--- src/rtl/raw_frame_sequencer_pkg.sv ---
// =============================================================================
// xike_seq_pkg : shared types and constants for raw_frame_sequencer
// Revision     : 1.0
// =============================================================================
`default_nettype none

package xike_seq_pkg;

  typedef enum logic [1:0] {
    IDLE   = 2'd0,
    ALIGN  = 2'd1,
    HEADER = 2'd2,
    DATA   = 2'd3
  } seq_state_e;

  localparam logic [15:0] c_SYNC_WORD = 16'hA55A;
  localparam int c_SAMPLE_W  = 16;
  localparam int c_N_STREAMS = 5;
  localparam int c_BEAT_W    = c_SAMPLE_W * c_N_STREAMS;

  localparam int c_HDR_SYNC_LSB = 64;
  localparam int c_HDR_FC_LSB   = 32;
  localparam int c_HDR_LO_LSB   = 0;

  function automatic logic [c_BEAT_W-1:0] make_header(
    input logic [15:0] sync,
    input logic [31:0] fc,
    input logic [31:0] lo
  );
    logic [c_BEAT_W-1:0] hdr;
    hdr = '0;
    hdr[c_HDR_SYNC_LSB +: 16] = sync;
    hdr[c_HDR_FC_LSB   +: 32] = fc;
    hdr[c_HDR_LO_LSB   +: 32] = lo;
    return hdr;
  endfunction

endpackage

`default_nettype wire

--- src/rtl/axis_skid_reg_80.sv ---
// =============================================================================
// axis_skid_reg_80 : 2-entry AXI4-Stream register slice (80-bit data + tlast)
// Revision         : 1.0
// =============================================================================
`default_nettype none

module axis_skid_reg_80
  import xike_seq_pkg::*;
(
  input  logic                clk,
  input  logic                rst_n,
  input  logic                i_valid,
  output logic                o_ready,
  input  logic [c_BEAT_W-1:0] i_data,
  input  logic                i_last,
  output logic                o_valid,
  input  logic                i_ready,
  output logic [c_BEAT_W-1:0] o_data,
  output logic                o_last
);

  logic                r_out_valid;
  logic [c_BEAT_W-1:0] r_out_data;
  logic                r_out_last;
  logic                r_skid_valid;
  logic [c_BEAT_W-1:0] r_skid_data;
  logic                r_skid_last;
  logic                w_push;

  // Ready depends only on the skid entry, so it never combinationally follows i_ready.
  assign o_ready = !r_skid_valid;
  assign w_push  = i_valid && o_ready;

  always_ff @(posedge clk or negedge rst_n) begin
    if (!rst_n) begin
      r_out_valid  <= 1'b0;
      r_out_data   <= '0;
      r_out_last   <= 1'b0;
      r_skid_valid <= 1'b0;
      r_skid_data  <= '0;
      r_skid_last  <= 1'b0;
    end else if (!r_out_valid || i_ready) begin
      if (r_skid_valid) begin
        r_out_valid  <= 1'b1;
        r_out_data   <= r_skid_data;
        r_out_last   <= r_skid_last;
        r_skid_valid <= 1'b0;
      end else begin
        r_out_valid <= w_push;
        if (w_push) begin
          r_out_data <= i_data;
          r_out_last <= i_last;
        end
      end
    end else if (w_push) begin
      r_skid_valid <= 1'b1;
      r_skid_data  <= i_data;
      r_skid_last  <= i_last;
    end
  end

  assign o_valid = r_out_valid;
  assign o_data  = r_out_data;
  assign o_last  = r_out_last;

endmodule

`default_nettype wire

--- src/rtl/raw_frame_sequencer.sv ---
// =============================================================================
// raw_frame_sequencer : frame-aligned acquisition controller with header/tlast
// Optional macro TIMESTAMP_EN puts a cycle-count timestamp in the header.
// Revision            : 1.0
// =============================================================================
`default_nettype none

module raw_frame_sequencer
  import xike_seq_pkg::*;
#(
  parameter int          BEATS_PER_FRAME = 32,
  parameter logic [15:0] SYNC_WORD       = c_SYNC_WORD,
  parameter int          FRAME_CNT_W     = 32
) (
  input  logic                   bus_clk,
  input  logic                   xike_rst_n,
  input  logic                   acq_start,
  input  logic                   acq_stop,
  input  logic                   s_tvalid,
  output logic                   s_tready,
  input  logic [c_BEAT_W-1:0]    s_tdata,
  input  logic                   s_tfirst,
  output logic                   m_tvalid,
  input  logic                   m_tready,
  output logic [c_BEAT_W-1:0]    m_tdata,
  output logic                   m_tlast,
  output logic [FRAME_CNT_W-1:0] frame_count,
  output logic [15:0]            sync_err_count,
  output logic                   busy
);

  localparam int                 c_IDX_W    = $clog2(BEATS_PER_FRAME);
  localparam logic [c_IDX_W-1:0] c_LAST_IDX = c_IDX_W'(BEATS_PER_FRAME - 1);

  seq_state_e           r_state;
  logic [FRAME_CNT_W-1:0] r_frame_count;
  logic [15:0]          r_sync_err;
  logic [c_IDX_W-1:0]   r_beat_idx;
  logic                 r_stop_pending;

  logic                 w_space;
  logic                 w_push;
  logic [c_BEAT_W-1:0]  w_push_data;
  logic                 w_push_last;
  logic                 w_tready;
  logic                 w_misalign;
  logic [31:0]          w_hdr_lo;
  logic [c_BEAT_W-1:0]  w_header;

`ifdef TIMESTAMP_EN
  logic [31:0] r_cycle_cnt;

  always_ff @(posedge bus_clk or negedge xike_rst_n) begin
    if (!xike_rst_n) r_cycle_cnt <= '0;
    else             r_cycle_cnt <= r_cycle_cnt + 32'd1;
  end

  assign w_hdr_lo = r_cycle_cnt;
`else
  assign w_hdr_lo = {16'(BEATS_PER_FRAME), 16'h0000};
`endif

  assign w_header   = make_header(SYNC_WORD, 32'(r_frame_count), w_hdr_lo);
  assign w_misalign = s_tvalid && s_tfirst && (r_beat_idx != '0);

  always_comb begin
    w_tready    = 1'b0;
    w_push      = 1'b0;
    w_push_data = '0;
    w_push_last = 1'b0;
    case (r_state)
      IDLE:   w_tready = 1'b1;
      // The channel-0 beat is left on the bus so DATA can take it as beat 0.
      ALIGN:  w_tready = !(s_tvalid && s_tfirst);
      HEADER: begin
        w_push      = w_space;
        w_push_data = w_header;
      end
      DATA: begin
        if (w_misalign) begin
          w_push      = w_space;
          w_push_last = 1'b1;
        end else begin
          w_tready    = w_space;
          w_push      = s_tvalid && w_space;
          w_push_data = s_tdata;
          w_push_last = (r_beat_idx == c_LAST_IDX);
        end
      end
      default: w_tready = 1'b0;
    endcase
  end

  assign s_tready = xike_rst_n && w_tready;

  always_ff @(posedge bus_clk or negedge xike_rst_n) begin
    if (!xike_rst_n) begin
      r_state        <= IDLE;
      r_frame_count  <= '0;
      r_sync_err     <= '0;
      r_beat_idx     <= '0;
      r_stop_pending <= 1'b0;
    end else begin
      case (r_state)
        IDLE: begin
          if (acq_start && !acq_stop) begin
            r_frame_count  <= '0;
            r_stop_pending <= 1'b0;
            r_state        <= ALIGN;
          end
        end
        ALIGN: begin
          if (acq_stop)                  r_state <= IDLE;
          else if (s_tvalid && s_tfirst) r_state <= HEADER;
        end
        HEADER: begin
          if (acq_stop) r_stop_pending <= 1'b1;
          if (w_space) begin
            r_frame_count <= r_frame_count + FRAME_CNT_W'(1);
            r_beat_idx    <= '0;
            r_state       <= DATA;
          end
        end
        DATA: begin
          if (acq_stop) r_stop_pending <= 1'b1;
          if (w_push) begin
            if (w_misalign) begin
              if (r_sync_err != 16'hFFFF) r_sync_err <= r_sync_err + 16'd1;
              r_state <= HEADER;
            end else if (r_beat_idx == c_LAST_IDX) begin
              r_beat_idx <= '0;
              if (r_stop_pending || acq_stop) begin
                r_stop_pending <= 1'b0;
                r_state        <= IDLE;
              end else begin
                r_state <= HEADER;
              end
            end else begin
              r_beat_idx <= r_beat_idx + c_IDX_W'(1);
            end
          end
        end
        default: r_state <= IDLE;
      endcase
    end
  end

  axis_skid_reg_80 u_skid (
    .clk     (bus_clk),
    .rst_n   (xike_rst_n),
    .i_valid (w_push),
    .o_ready (w_space),
    .i_data  (w_push_data),
    .i_last  (w_push_last),
    .o_valid (m_tvalid),
    .i_ready (m_tready),
    .o_data  (m_tdata),
    .o_last  (m_tlast)
  );

  assign frame_count    = r_frame_count;
  assign sync_err_count = r_sync_err;
  assign busy           = (r_state != IDLE);

endmodule

`default_nettype wire

--- config.mk ---
export PLATFORM = asap7
export DESIGN_NAME = raw_frame_sequencer
export DESIGN_NICKNAME = d
export VERILOG_FILES = /design/src/rtl/raw_frame_sequencer_pkg.sv /design/src/rtl/axis_skid_reg_80.sv /design/src/rtl/raw_frame_sequencer.sv
export SDC_FILE = /design/constraint.sdc
export NUM_CORES = 1
export LEC_CHECK = 0
export BUFFER_PORTS_ARGS = -buffer_cell BUFx2_ASAP7_75t_R
export CORE_ASPECT_RATIO = 1.2
export CORE_MARGIN = 1.5
export CORE_UTILIZATION = 50
export CORNER = TC
export DETAILED_ROUTE_END_ITERATION = 16
export PLACE_DENSITY_LB_ADDON = 0.08
export SETUP_SLACK_MARGIN = 15.0
export SYNTH_ARGS = -nofsm -noshare
export SYNTH_HDL_FRONTEND = slang
export SYNTH_SLANG_ARGS = --single-unit
--- constraint.sdc ---
# times in ps, capacitances in fF
create_clock -name bus_clk -period 904 [get_ports bus_clk]
set_input_delay 90.4 -clock bus_clk [delete_from_list [all_inputs] [get_ports bus_clk]]
set_output_delay 90.4 -clock bus_clk [all_outputs]
set_load 1 [all_outputs]
# == After elaboration in Yosys (flattened, before gate mapping) ==
# Cells that the tools add are included.
# W data, S select, Z words.
# totals
wordCells,92
inputBits,87
register_bits,220
output_inout_bits,132
# classes
n_bitwise,1
addsub,3
n_eq_ne,11
reduce_logical,27
muxes,39
# ops
cell,n
$mux W80,3
$pmux W80 S2,1
$mux W32,2
$pmux W32 S2,1
$add A32 B1 Y32 const B,1
$mux W5,4
$add A16 B1 Y16 const B,1
$mux W2,8
$ne A16 B16 Y1 const B,1
$mux W1,15
$pmux W5 S2,1
$reduce_bool A2 Y1,5
$pmux W2 S4,1
$reduce_and A4 Y1,2
$logic_and A1 B1 Y1,6
$ne A2 B2 Y1 const B,3
$ne A3 B3 Y1 const B,2
$pmux W1 S3,2
$reduce_and A2 Y1,3
$add A5 B1 Y5 const B,1
$eq A5 B5 Y1 const B,1
$reduce_and A5 Y1,1
$reduce_bool A5 Y1,1
$eq A2 B2 Y1 const B,2
9 further kinds,13

# == Logic depth before layout (Yosys ltp) ==
# Gate-level depths: netlist of run 1.
# depth
ltp_word,7
mapped_depth,8
ltp_nobuf,5

# == Hierarchy ==
# From an unflattened synthesis of run 1, not the netlist that was laid out.
# unflattened
hier_cells,1163
area_unflattened_um2,172.088
# modules_own_cells
mod,area_each_um2,cells_per_inst,seq_area_each_um2,instances
axis_skid_reg_80,113.389,713,62.169,1
raw_frame_sequencer,58.699,450,21.228,1

# == Worst setup path after synthesis of run 1 ==
# OpenSTA, ideal clock, no wires.
# synth_timing
path_type,register -> register
start,reg r_beat_idx[0]
end,"reg r_sync_err[14], in the netlist sync_err_count[14]"
stages_incl_launch_ff,7
t_required_ps,875.4
path_buffers,1
arrival_time_ps,288.5
path_slack_ps,586.9
path_cell_list,DFFASRHQNx1 AND5x2 OR4x1 BUFx6f OR5x1 NOR3x2 XNOR2x1
# synth_between
elab_chain_len,5
# synth_rtl
item,line,text
from (decl),raw_frame_sequencer.sv:38,logic [c_IDX_W-1:0] r_beat_idx;
from (signal assigned),raw_frame_sequencer.sv:139,r_beat_idx <= r_beat_idx + c_IDX_W'(1);
$reduce_bool A5 Y1 *,raw_frame_sequencer.sv:64,assign w_misalign = s_tvalid && s_tfirst && (r_beat_idx != '0);
$logic_and A1 B1 Y1 *,raw_frame_sequencer.sv:64,
$mux W1,raw_frame_sequencer.sv:80,if (w_misalign) begin
$pmux W1 S2,raw_frame_sequencer.sv:71,case (r_state)
$reduce_and A4 Y1 (no line) *,-,
to (signal assigned),raw_frame_sequencer.sv:128,if (r_sync_err != 16'hFFFF) r_sync_err <= r_sync_err + 16'd1;
to (decl),raw_frame_sequencer.sv:37,logic [15:0] r_sync_err;
# Mark *: on every way between the ends. The rest lies on a longest branch, timed or not.
# A chain may end at the register's enable or synchronous reset.

# == Worst setup path in the final report of run 1 ==
# layout_timing
start,reg u_skid.r_skid_valid
end,"reg r_sync_err[12], in the netlist sync_err_count[12]"
# layout_between
elab_chain_len,5
# layout_rtl
item,line,text
from (decl),axis_skid_reg_80.sv:25,logic r_skid_valid;
from (signal assigned),axis_skid_reg_80.sv:39,r_skid_valid <= 1'b0;
from (signal assigned),axis_skid_reg_80.sv:47,r_skid_valid <= 1'b0;
from (signal assigned),axis_skid_reg_80.sv:56,r_skid_valid <= 1'b1;
$logic_not A1 Y1 *,axis_skid_reg_80.sv:31,assign o_ready = !r_skid_valid;
$logic_and A1 B1 Y1,raw_frame_sequencer.sv:85,w_push = s_tvalid && w_space;
$mux W1,raw_frame_sequencer.sv:80,
$pmux W1 S2 *,raw_frame_sequencer.sv:71,
$reduce_and A4 Y1 (no line) *,-,
# Marks and branches as above.

==> results of run 1 <==
flip-flops by register name, summed over array words and instances, names as in the netlist:
register and cells:
u_skid.o_data 80, u_skid.r_skid_data 80, frame_count 32, sync_err_count 16, r_beat_idx 5, r_state 2
r_stop_pending 1, u_skid.o_last 1, u_skid.o_valid 1, u_skid.r_skid_last 1, u_skid.r_skid_valid 1
cell usage after synthesis (all sizes together), types with 29 or more instances:
| master | number |
|---|---|
| NOR2 | 55 |
| OA21 | 45 |
| NAND2 | 49 |
| AOI22 | 42 |
| DFFASRHQN | 220 |
| INV | 177 |
| AO32 | 34 |
| AO21 | 121 |
| BUF | 78 |
| OA22 | 39 |
| AND3 | 109 |
| OR3 | 29 |
path summary, 6_finish.rpt:
path | end | slack, ps | depth (start not counted)
min in group bus_clk | u_skid.r_skid_data[77]$_DFFE_PN0P_ | 24 | 3
worst min register to register | u_skid.r_skid_data[77]$_DFFE_PN0P_ | 56 | 1
worst max-delay path | sync_err_count[12]$_DFFE_PN0P_ | 369 | 7
worst min-delay path | sync_err_count[12]$_DFFE_PN0P_ | 7 | 2
worst max register to register | sync_err_count[12]$_DFFE_PN0P_ | 369 | 7
max in group asynchronous | frame_count[7]$_DFFE_PN0P_ | 718 | 3
kinds of logic after synthesis:
logic type / share of synthesized area
compound gates: 0.221
xor+xnor: 0.0204
buf+inv: 0.0821
flops: 0.500
other cells: 0.000262
simple gates: 0.176
power groups by stage:
stage	combinational (uW)	sequential (uW)	clock (uW)
2_1_floorplan	545	503	0
3_3_place_gp	666	515	0
3_5_place_dp	670	517	0
4_1_cts	672	511	252
5_1_grt	709	517	262
6_report	671	510	249
placed cells by master, fill, tap and decap left out, types with 11 or more instances in the layout:
cell type / instances
AND2x2: 19
AND3x1: 109
AO21x1: 121
AO32x1: 34
AOI22x1: 42
BUFx2: 228
BUFx3: 11
BUFx8: 34
DFFASRHQNx1: 220
INVx1: 176
NAND2x1: 49
NOR2x1: 55
OA21x2: 45
OA22x2: 39
OAI21x1: 14
OR2x2: 13
OR3x1: 28
OR4x1: 12
TIEHIx1: 220
XNOR2x2: 17
layer usage:
metal / track usage / share of wire / up-vias
M6: 0 / 0 / 0
M3: 0.190 / 0.47 / 871
M5: 0.0213 / 0.031 / 0
M7: 0 / 0 / -
M4: 0.0301 / 0.12 / 132
M1: - / - / 4455
M2: 0.250 / 0.38 / 7055
final cells by class:
type,instances,area share
tie cells,220,0.0483
flip-flops and latches,220,0.419
inverters,177,0.0389
well taps,146,0.0214
multi-input cells,658,0.350
clock buffers,48,0.0361
repair buffers,232,0.0868
repair_timing:
| action | 4_1_cts | 5_1_grt |
|---|---|---|
| hold buffers | 1 | 0 |
| hold endpoints to repair | 12 | 0 |
| resized for setup | 0 | 0 |
| setup buffers | 0 | 0 |
per-stage QoR:
step / utilization / worst slack, ps / area, sq um / hold WS (ps)
6_report: 0.608 / 369 / 199 / 6.96
2_1_floorplan: - / 587 / 176 / 54.9
3_3_place_gp: 0.586 / 378 / 192 / 56.3
4_1_cts: 0.608 / 378 / 199 / 6.22
5_1_grt: 0.608 / 350 / 199 / 1.59
3_5_place_dp: 0.586 / 374 / 192 / 56.6
==> run_results.csv, run 1 <==
group,metric,value,unit
outcome,status,"finished, final reports clean",
logic_synthesis,synthesis.area,167,sq um
logic_synthesis,synthArstFlopShare,1.00,
pwr,power_frac_clock,0.174,
detailed_routing,wirelength,3870,um
cts,clock_latency,101,ps
timing,rsz0062_at_grt,"no",
final_layout,area_growth,19.4,%
logic_synthesis,synth_ff_type,"DFFASRHQNx1",
logic_synthesis,synth_area_leaders,"DFFASRHQNx1, AO21x1, AND3x1",
floorplan,die_y,23.0,um
global_routing,grt_start_max_net_pins,106,
floorplan,rows,73,
final_layout,drive_above_1_share,0.275,
final_layout,nFillCells,1831,
pwr,power,1430,uW
timing,drv_slew,0,
floorplan,die_w,19.7,um
pwr,p_leak,0.132,uW
detailed_routing,m4WireLength,477,um
setup_path,end_kind,"flip-flop",
detailed_routing,vias,12500,
cts,root_buffer,"BUFx4",
timing,max_freq,1.87,GHz
logic_synthesis,ys_warn_count,1,
logic_synthesis,postSynthAreaPerCell,0.147,sq um
floorplan,initial_utilization,0.509,
final_layout,final_net_count,1622,
detailed_routing,ant_nets,0,
hold_path,hp-class,"input port to async pin",
logic_synthesis,synthCells,1134,
cts,cts_tree,"built",
logic_synthesis,ys_seq_area_frac,0.500,
final_layout,multi_input_area,69.7,sq um
logic_synthesis,synth_seq_cells,220,
setup_path,cp_slowest_stage_delay,127,ps
placement,hpwl,2630,um
setup_path,crit_slowest_cell,"DFFASRHQNx1",
setup_path,cp_cell_sequence,"BUFx3, INVx2, BUFx3, OR4x1, AOI211x1, AND3x1, XNOR2x1",
floorplan,core,328,sq um
detailed_routing,drt_first_pass_iters,4,
final_layout,seqCellArea,83.4,sq um
setup_path,cp_max_fo,50,
timing,period_needed,535,ps
timing,setup_viol,0,
run,cap_violations,0,
detailed_routing,drc_errors,0,
pwr,p_sw,540,uW
setup_path,crit_arrival,612,ps
setup_path,critical_path.top_delay_family,"buffers and inverters",
setup_path,crit_path_start,"u_skid.r_skid_valid$_DFFE_PN0P_",
final_layout,antennaDiodeCount,0,
floorplan,die_area,453,sq um
placement,dp_cells,1652,
global_routing,grt-ovfl-total,0,
pwr,comb_power_share,0.469,
global_routing,grt_pass1_vias,11200,
setup_path,crit_type,"flip-flop to flip-flop",
detailed_routing,m2Wirelength,1470,um
logic_synthesis,synthDistinctLibCells,38,
setup_path,critPathMostFrequentCell,"BUFx3",
cts,clockBufferDepth,3,
setup_path,cp.required,981,ps
cts,clkSinkCount,220,
setup_path,rr_startpoint,"u_skid.r_skid_valid$_DFFE_PN0P_",
timing,fin_skew,9.73,ps
floorplan,ios,219,
setup_path,cp.buffers_inverters,3,
setup_path,startpoint_type,"flip-flop",
detailed_routing,avgRoutedWirePerCell,2.28,um
placement,io_buffers,218,
pwr,switching_share,0.377,
pwr,p_int,891,uW
pwr,irDropWorstVdd,3.30,mV
global_routing,grt_usage,0.0998,
global_routing,grt_pass1_wl,6000,um
detailed_routing,wl_m3,1800,um
timing,setup_tns,0,ps
placement,routabilityCongestion,0.566,
timing,maxSlewHeadroom,0.0999,
logic_synthesis,yosys.area.top_type,"DFFASRHQNx1",
timing,finalHoldViolations,0,
cts,clk_pin_slew,16,ps
cts,htreeDepth,1,
logic_synthesis,synth_top_area_share,0.500,
final_layout,finalNonFillerCells,1701,
timing,worst_slew_pin_slew,288,ps
pwr,pwr-share-seq,0.357,
cts,cts_buffers,26,
pwr,power_density,7180,nW/um^2
detailed_routing,drt-initial-drc-count,451,
detailed_routing,viasPerCell,7.36,
timing,period_share,0.592,
No activity file was read; power rests on OpenSTA's default activity.
==> inputs of run 2 (changes only) <==
==> constraint.sdc (replaced) <==
# times in ps, capacitances in fF
create_clock -name bus_clk -period 500 [get_ports bus_clk]
set_input_delay 50 -clock bus_clk [delete_from_list [all_inputs] [get_ports bus_clk]]
set_output_delay 50 -clock bus_clk [all_outputs]
set_load 1 [all_outputs]
==> run_results.csv, run 2 (synthesis results as in run 1) <==
group,metric,value,unit
outcome,status,"finished with violations",
outcome,failed_checks,"slew limit",
setup_path,end_kind,"primary output",
detailed_routing,viasPerCell,7.15,
global_routing,grt_usage,0.103,
pwr,irDropWorstVdd,6.84,mV
floorplan,rows,73,
final_layout,drive_above_1_share,0.331,
detailed_routing,ant_nets,0,
timing,setup_viol,0,
detailed_routing,drc_errors,0,
final_layout,area_growth,25.4,%
timing,max_freq,2.46,GHz
detailed_routing,avgRoutedWirePerCell,2.22,um
placement,hpwl,2660,um
cts,cts_hold_buf,104,
pwr,p_leak,0.142,uW
cts,clockBufferDepth,3,
cts,cts_resized,0,
detailed_routing,drt-initial-drc-count,360,
global_routing,grt_pass1_wl,6230,um
setup_path,crit_arrival,357,ps
cts,root_buffer,"BUFx4",
cts,cts_setup_buffers,0,
run,cap_violations,0,
global_routing,grt_pass1_vias,11800,
final_layout,antennaDiodeCount,0,
timing,period_needed,407,ps
cts,cts_buffers,26,
final_layout,final_common_cell,"BUFx2",
cts,clk_pin_slew,16,ps
cts,clock_latency,98,ps
floorplan,die_y,23.0,um
final_layout,mostFrequentLayoutCells,"BUFx2, DFFASRHQNx1, TIEHIx1",
timing,finalHoldViolations,0,
timing,period_share,0.814,
global_routing,grt-ovfl-total,0,
detailed_routing,drt_first_pass_iters,4,
timing,worst_slew_pin_slew,332,ps
pwr,power_density,12500,nW/um^2
setup_path,rrSetupSlack,93,ps
placement,io_buffers,218,
setup_path,cp.required,450,ps
setup_path,cp_max_fo,38,
final_layout,final_util,0.638,
floorplan,core,328,sq um
floorplan,initial_utilization,0.509,
cts,clkSinkCount,220,
timing,setup_tns,0,ps
setup_path,crit_type,"flip-flop to primary output",
detailed_routing,wirelength,4050,um
timing,fin_skew,7.27,ps
detailed_routing,vias,13100,
final_layout,finalInstanceArea,209,sq um
timing,rsz0062_at_grt,"no",
placement,place_area,193,sq um
placement,place_ws,134,ps
cts,cts_tree,"built",
setup_path,startpoint_type,"flip-flop",
hold_path,hp-class,"input port to flip-flop",
placement,routabilityCongestion,0.550,
floorplan,ios,219,
cts,htreeDepth,1,
final_layout,final_net_count,1753,
floorplan,die_w,19.7,um
global_routing,grt_start_max_net_pins,111,
timing,fin_ws,92.9,ps
timing,drv_slew,50,
timing,maxSlewHeadroom,-0.0363,
floorplan,die_area,453,sq um
==> run 2: final cells by class <==
class                      count  area [sq um]
tie                          220          9.62
inverter                     177          7.76
fill                        1812           119
sequential                   220          83.4
clock buffer                  46          7.17
tap                          146          4.26
multi-input combinational    658          69.7
timing repair buffer         363          27.2
==> run 2: path summary, 6_finish.rpt <==
| check | start | endpoint | cells after the start |
|---|---|---|---|
| max | r_state[1]$_DFFE_PN0P_ | s_tready | 5 |
| min | s_tdata[59] | u_skid.r_skid_data[59]$_DFFE_PN0P_ | 3 |
| max reg2reg | u_skid.r_skid_valid$_DFFE_PN0P_ | u_skid.r_skid_data[14]$_DFFE_PN0P_ | 6 |
| min reg2reg | u_skid.o_data[55]$_DFFE_PN0P_ | u_skid.o_data[55]$_DFFE_PN0P_ | 1 |
| max in group asynchronous | xike_rst_n | u_skid.o_data[28]$_DFFE_PN0P_ | 5 |
| min in group asynchronous | xike_rst_n | sync_err_count[13]$_DFFE_PN0P_ | 5 |
==> run 2: metrics by stage <==
step	cells	total power (uW)	hold slack, ps
5_1_grt	1830	2720	0.244
6_report	1830	2620	3.06
3_3_place_gp	1655	2140	43.5
3_5_place_dp	1655	2150	43.6
4_1_cts	1805	2620	0.128
2_1_floorplan	1353	1890	28.8
==> run 2: worst max-delay path, cell delays in order (launching register included) <==
cell	delay, ps
DFFASRHQNx1	99
INVx1	23
BUFx3	44
AND2x2	36
OA211x2	32
BUFx2	21
==> run 2: power breakdown <==
part	internal (uW)	leakage (uW)	switching, uW	total (uW)
Combinational	576	0.0961	665	1240
Clock	268	0.00957	183	452
Sequential	785	0.0362	138	923
==> run 2: per-layer routing <==
metal / vias up / GRT usage / wire length, um
M1: 4714 / - / -
M2: 7317 / 0.252 / 1510
M3: 910 / 0.207 / 1950
M4: 137 / 0.0279 / 468
M5: 0 / 0.0211 / 125
M6: 0 / 0 / 0
M7: - / 0 / 0
==> inputs of run 3 (changes only) <==
--- a/config.mk
+++ b/config.mk
@@ -5,6 +5,7 @@
 export SDC_FILE = /design/constraint.sdc
 export NUM_CORES = 1
 export LEC_CHECK = 0
+export ABC_AREA = 1
 export BUFFER_PORTS_ARGS = -buffer_cell BUFx2_ASAP7_75t_R
 export CORE_ASPECT_RATIO = 1.2
 export CORE_MARGIN = 1.5
==> constraint.sdc (replaced) <==
# times in ps, capacitances in fF
create_clock -name bus_clk -period 430 [get_ports bus_clk]
set_input_delay 43 -clock bus_clk [delete_from_list [all_inputs] [get_ports bus_clk]]
set_output_delay 43 -clock bus_clk [all_outputs]
set_load 1 [all_outputs]
==> run_results.csv, run 3 <==
group,metric,value,unit
outcome,status,"finished, final reports clean",
floorplan,core,373,sq um
logic_synthesis,ys_seq_area_frac,0.442,
logic_synthesis,synthesis.area,189,sq um
timing,worst_slew_pin_slew,175,ps
detailed_routing,drt_first_pass_iters,4,
setup_path,crit_slowest_cell,"DFFASRHQNx1",
cts,clock_latency,103,ps
timing,rsz0062_at_grt,"no",
setup_path,cp_max_fo,10,
detailed_routing,drt-initial-drc-count,273,
placement,routabilityCongestion,0.568,
final_layout,drive_above_1_share,0.293,
timing,setup_viol,0,
placement,hpwl,3150,um
cts,root_buffer,"BUFx4",
setup_path,reg2reg_depth,8,
setup_path,end_kind,"primary output",
pwr,p_sw,1390,uW
setup_path,rr_startpoint,"r_state[0]$_DFFE_PN0P_",
cts,cts_buffers,26,
setup_path,rrSetupSlack,62,ps
logic_synthesis,synth_top_area_share,0.442,
detailed_routing,vias,14100,
logic_synthesis,synth_ff_type,"DFFASRHQNx1",
timing,setup_tns,0,ps
floorplan,die_y,24.3,um
logic_synthesis,synth_area_leaders,"DFFASRHQNx1, NOR2x1, AO21x1",
pwr,power_density,14100,nW/um^2
cts,clkSinkCount,220,
global_routing,grt_start_max_net_pins,98,
final_layout,final_net_count,2029,
global_routing,grt_pass1_wl,7000,um
setup_path,cp.required,387,ps
hold_path,min_to,"u_skid.o_data[45]$_DFFE_PN0P_",
pwr,p_int,1900,uW
detailed_routing,wirelength,4460,um
pwr,power_frac_clock,0.165,
floorplan,die_area,503,sq um
cts,cts_tree,"built",
setup_path,cp_slowest_stage_delay,80,ps
global_routing,grt_usage,0.105,
final_layout,finalInstanceArea,234,sq um
setup_path,startpoint_type,"flip-flop",
timing,drv_slew,0,
hold_path,min_from,"s_tdata[45]",
global_routing,grt_pass1_vias,13300,
logic_synthesis,synthCells,1379,
floorplan,initial_utilization,0.505,
timing,period_needed,394,ps
logic_synthesis,synthArstFlopShare,1.00,
setup_path,critical_path.top_delay_family,"simple AND/OR/NAND/NOR gates",
cts,htreeDepth,1,
setup_path,crit_arrival,351,ps
floorplan,rows,78,
cts,clockBufferDepth,3,
floorplan,die_w,20.7,um
placement,io_buffers,218,
setup_path,cp.buffers_inverters,1,
placement,place_area,214,sq um
detailed_routing,ant_nets,0,
cts,clk_pin_slew,16,ps
detailed_routing,viasPerCell,6.65,
detailed_routing,drc_errors,0,
setup_path,crit_type,"flip-flop to primary output",
final_layout,antennaDiodeCount,0,
final_layout,final_common_cell,"BUFx2",
setup_path,cp_cell_sequence,"NAND2x1, NOR2x1, AOI21x1, NOR2x2, AO21x1, AND2x2, BUFx2",
timing,maxSlewHeadroom,0.453,
logic_synthesis,yosys.area.top_type,"DFFASRHQNx1",
global_routing,grt-ovfl-total,0,
pwr,irDropWorstVdd,6.13,mV
pwr,pwr-share-seq,0.318,
hold_path,holdPathStages,5,
hold_path,hp-class,"input port to flip-flop",
run,cap_violations,0,
timing,period_share,0.917,
logic_synthesis,synth_most_common_cell,"DFFASRHQNx1",
pwr,p_leak,0.162,uW
detailed_routing,avgRoutedWirePerCell,2.11,um
logic_synthesis,postSynthAreaPerCell,0.137,sq um
timing,fin_skew,7.85,ps
final_layout,area_growth,24.1,%
timing,max_freq,2.54,GHz
setup_path,rr_endpoint,"frame_count[14]$_DFFE_PN0P_",
timing,finalHoldViolations,0,
pwr,comb_power_share,0.517,
pwr,switching_share,0.422,
logic_synthesis,synth_seq_cells,220,
logic_synthesis,synthDistinctLibCells,29,
final_layout,mostFrequentLayoutCells,"BUFx2, DFFASRHQNx1, TIEHIx1",
floorplan,ios,219,
logic_synthesis,ys_warn_count,1,
logic_synthesis,ys_top_cells_by_count,"DFFASRHQNx1, NOR2x1, AO21x1",
run 3: metrics by stage:
stage               hold slack [ps]  std cells  worst slack, ps  utilization  power (uW)
floorplan                      21.8       1598              123            -        2450
global placement               45.2       1909             78.1        0.575        2710
detailed placement             44.7       1909             70.6        0.575        2730
CTS                          0.0527       2105             26.9        0.624        3300
global route                  0.682       2117             17.3        0.627        3430
finish                         5.97       2117             35.9        0.627        3290
run 3: logic make-up (layout without fill, tap and decap cells):
logic type / after synthesis / in the layout / synth area share
buffers and inverters: 256 / 619 / 0.0787
other: 1 / 220 / 0.000232
AOI/OAI and AO/OA: 380 / 380 / 0.212
xor gates and xnor gates: 14 / 14 / 0.0119
and+or+nand+nor: 508 / 508 / 0.255
DFF: 220 / 220 / 0.442
run 3: worst max-delay path by stage:
stage                                   start                        endpoint  slack [ps]  cells past startpoint
6_report            r_beat_idx[1]$_DFFE_PN0P_                        s_tready          36                      7
5_1_grt             r_beat_idx[1]$_DFFE_PN0P_                        s_tready          17                      7
4_1_cts                r_state[0]$_DFFE_PN0P_                        s_tready          27                      7
3_5_place_dp           r_state[0]$_DFFE_PN0P_     frame_count[14]$_DFFE_PN0P_          71                      8
3_3_place_gp           r_state[0]$_DFFE_PN0P_     frame_count[14]$_DFFE_PN0P_          78                      8
2_1_floorplan  sync_err_count[10]$_DFFE_PN0P_  sync_err_count[11]$_DFFE_PN0P_         123                      9
run 3: metal layers:
metal  wire length [um]  part of all wire  global-route usage  up-vias
M1                    -                 -                   -     5351
M3                 2260              0.51               0.223      795
M5                  134             0.030              0.0212        0
M4                  461              0.10              0.0296      138
M7                    0                 0                   0        -
M2                 1610              0.36               0.239     7790
M6                    0                 0                   0        0
run 3: area by class of cell:
cell class / count / area, sq um
Timing Repair Buffer: 402 / 30.7
Tie cell: 220 / 9.62
Sequential cell: 220 / 83.4
Clock inverter: 2 / 0.423
Tap cell: 156 / 4.55
Clock buffer: 45 / 7.22
Multi-Input combinational cell: 902 / 90.3
Fill cell: 2065 / 139
Inverter: 170 / 7.63
run 3: power by group through the flow:
| stage | combinational (uW) | sequential (uW) | clock [uW] |
|---|---|---|---|
| after detailed placement | 1670 | 1060 | 0 |
| final | 1700 | 1050 | 541 |
| after global routing | 1800 | 1060 | 569 |
| after global placement | 1660 | 1050 | 0 |
| after floorplan | 1440 | 1010 | 0 |
| after CTS | 1710 | 1040 | 548 |
run 3: worst reg2reg max path, stage by stage, from the launching register on:
cell         delay (ps)
DFFASRHQNx1          68
BUFx10               38
AND2x2               40
NAND2x2              39
NAND2x2              45
NAND3x1              53
INVx1                25
AO21x1               28
NOR2x1               11
run 3: what timing repair did:
action | in CTS | in global routing
hold endpoints to repair | 265 | 17
cloned | 0 | 0
setup endpoints to repair | 1 | 1
resized for setup | 1 | 1
hold buffers | 148 | 12
setup buffers | 1 | 0
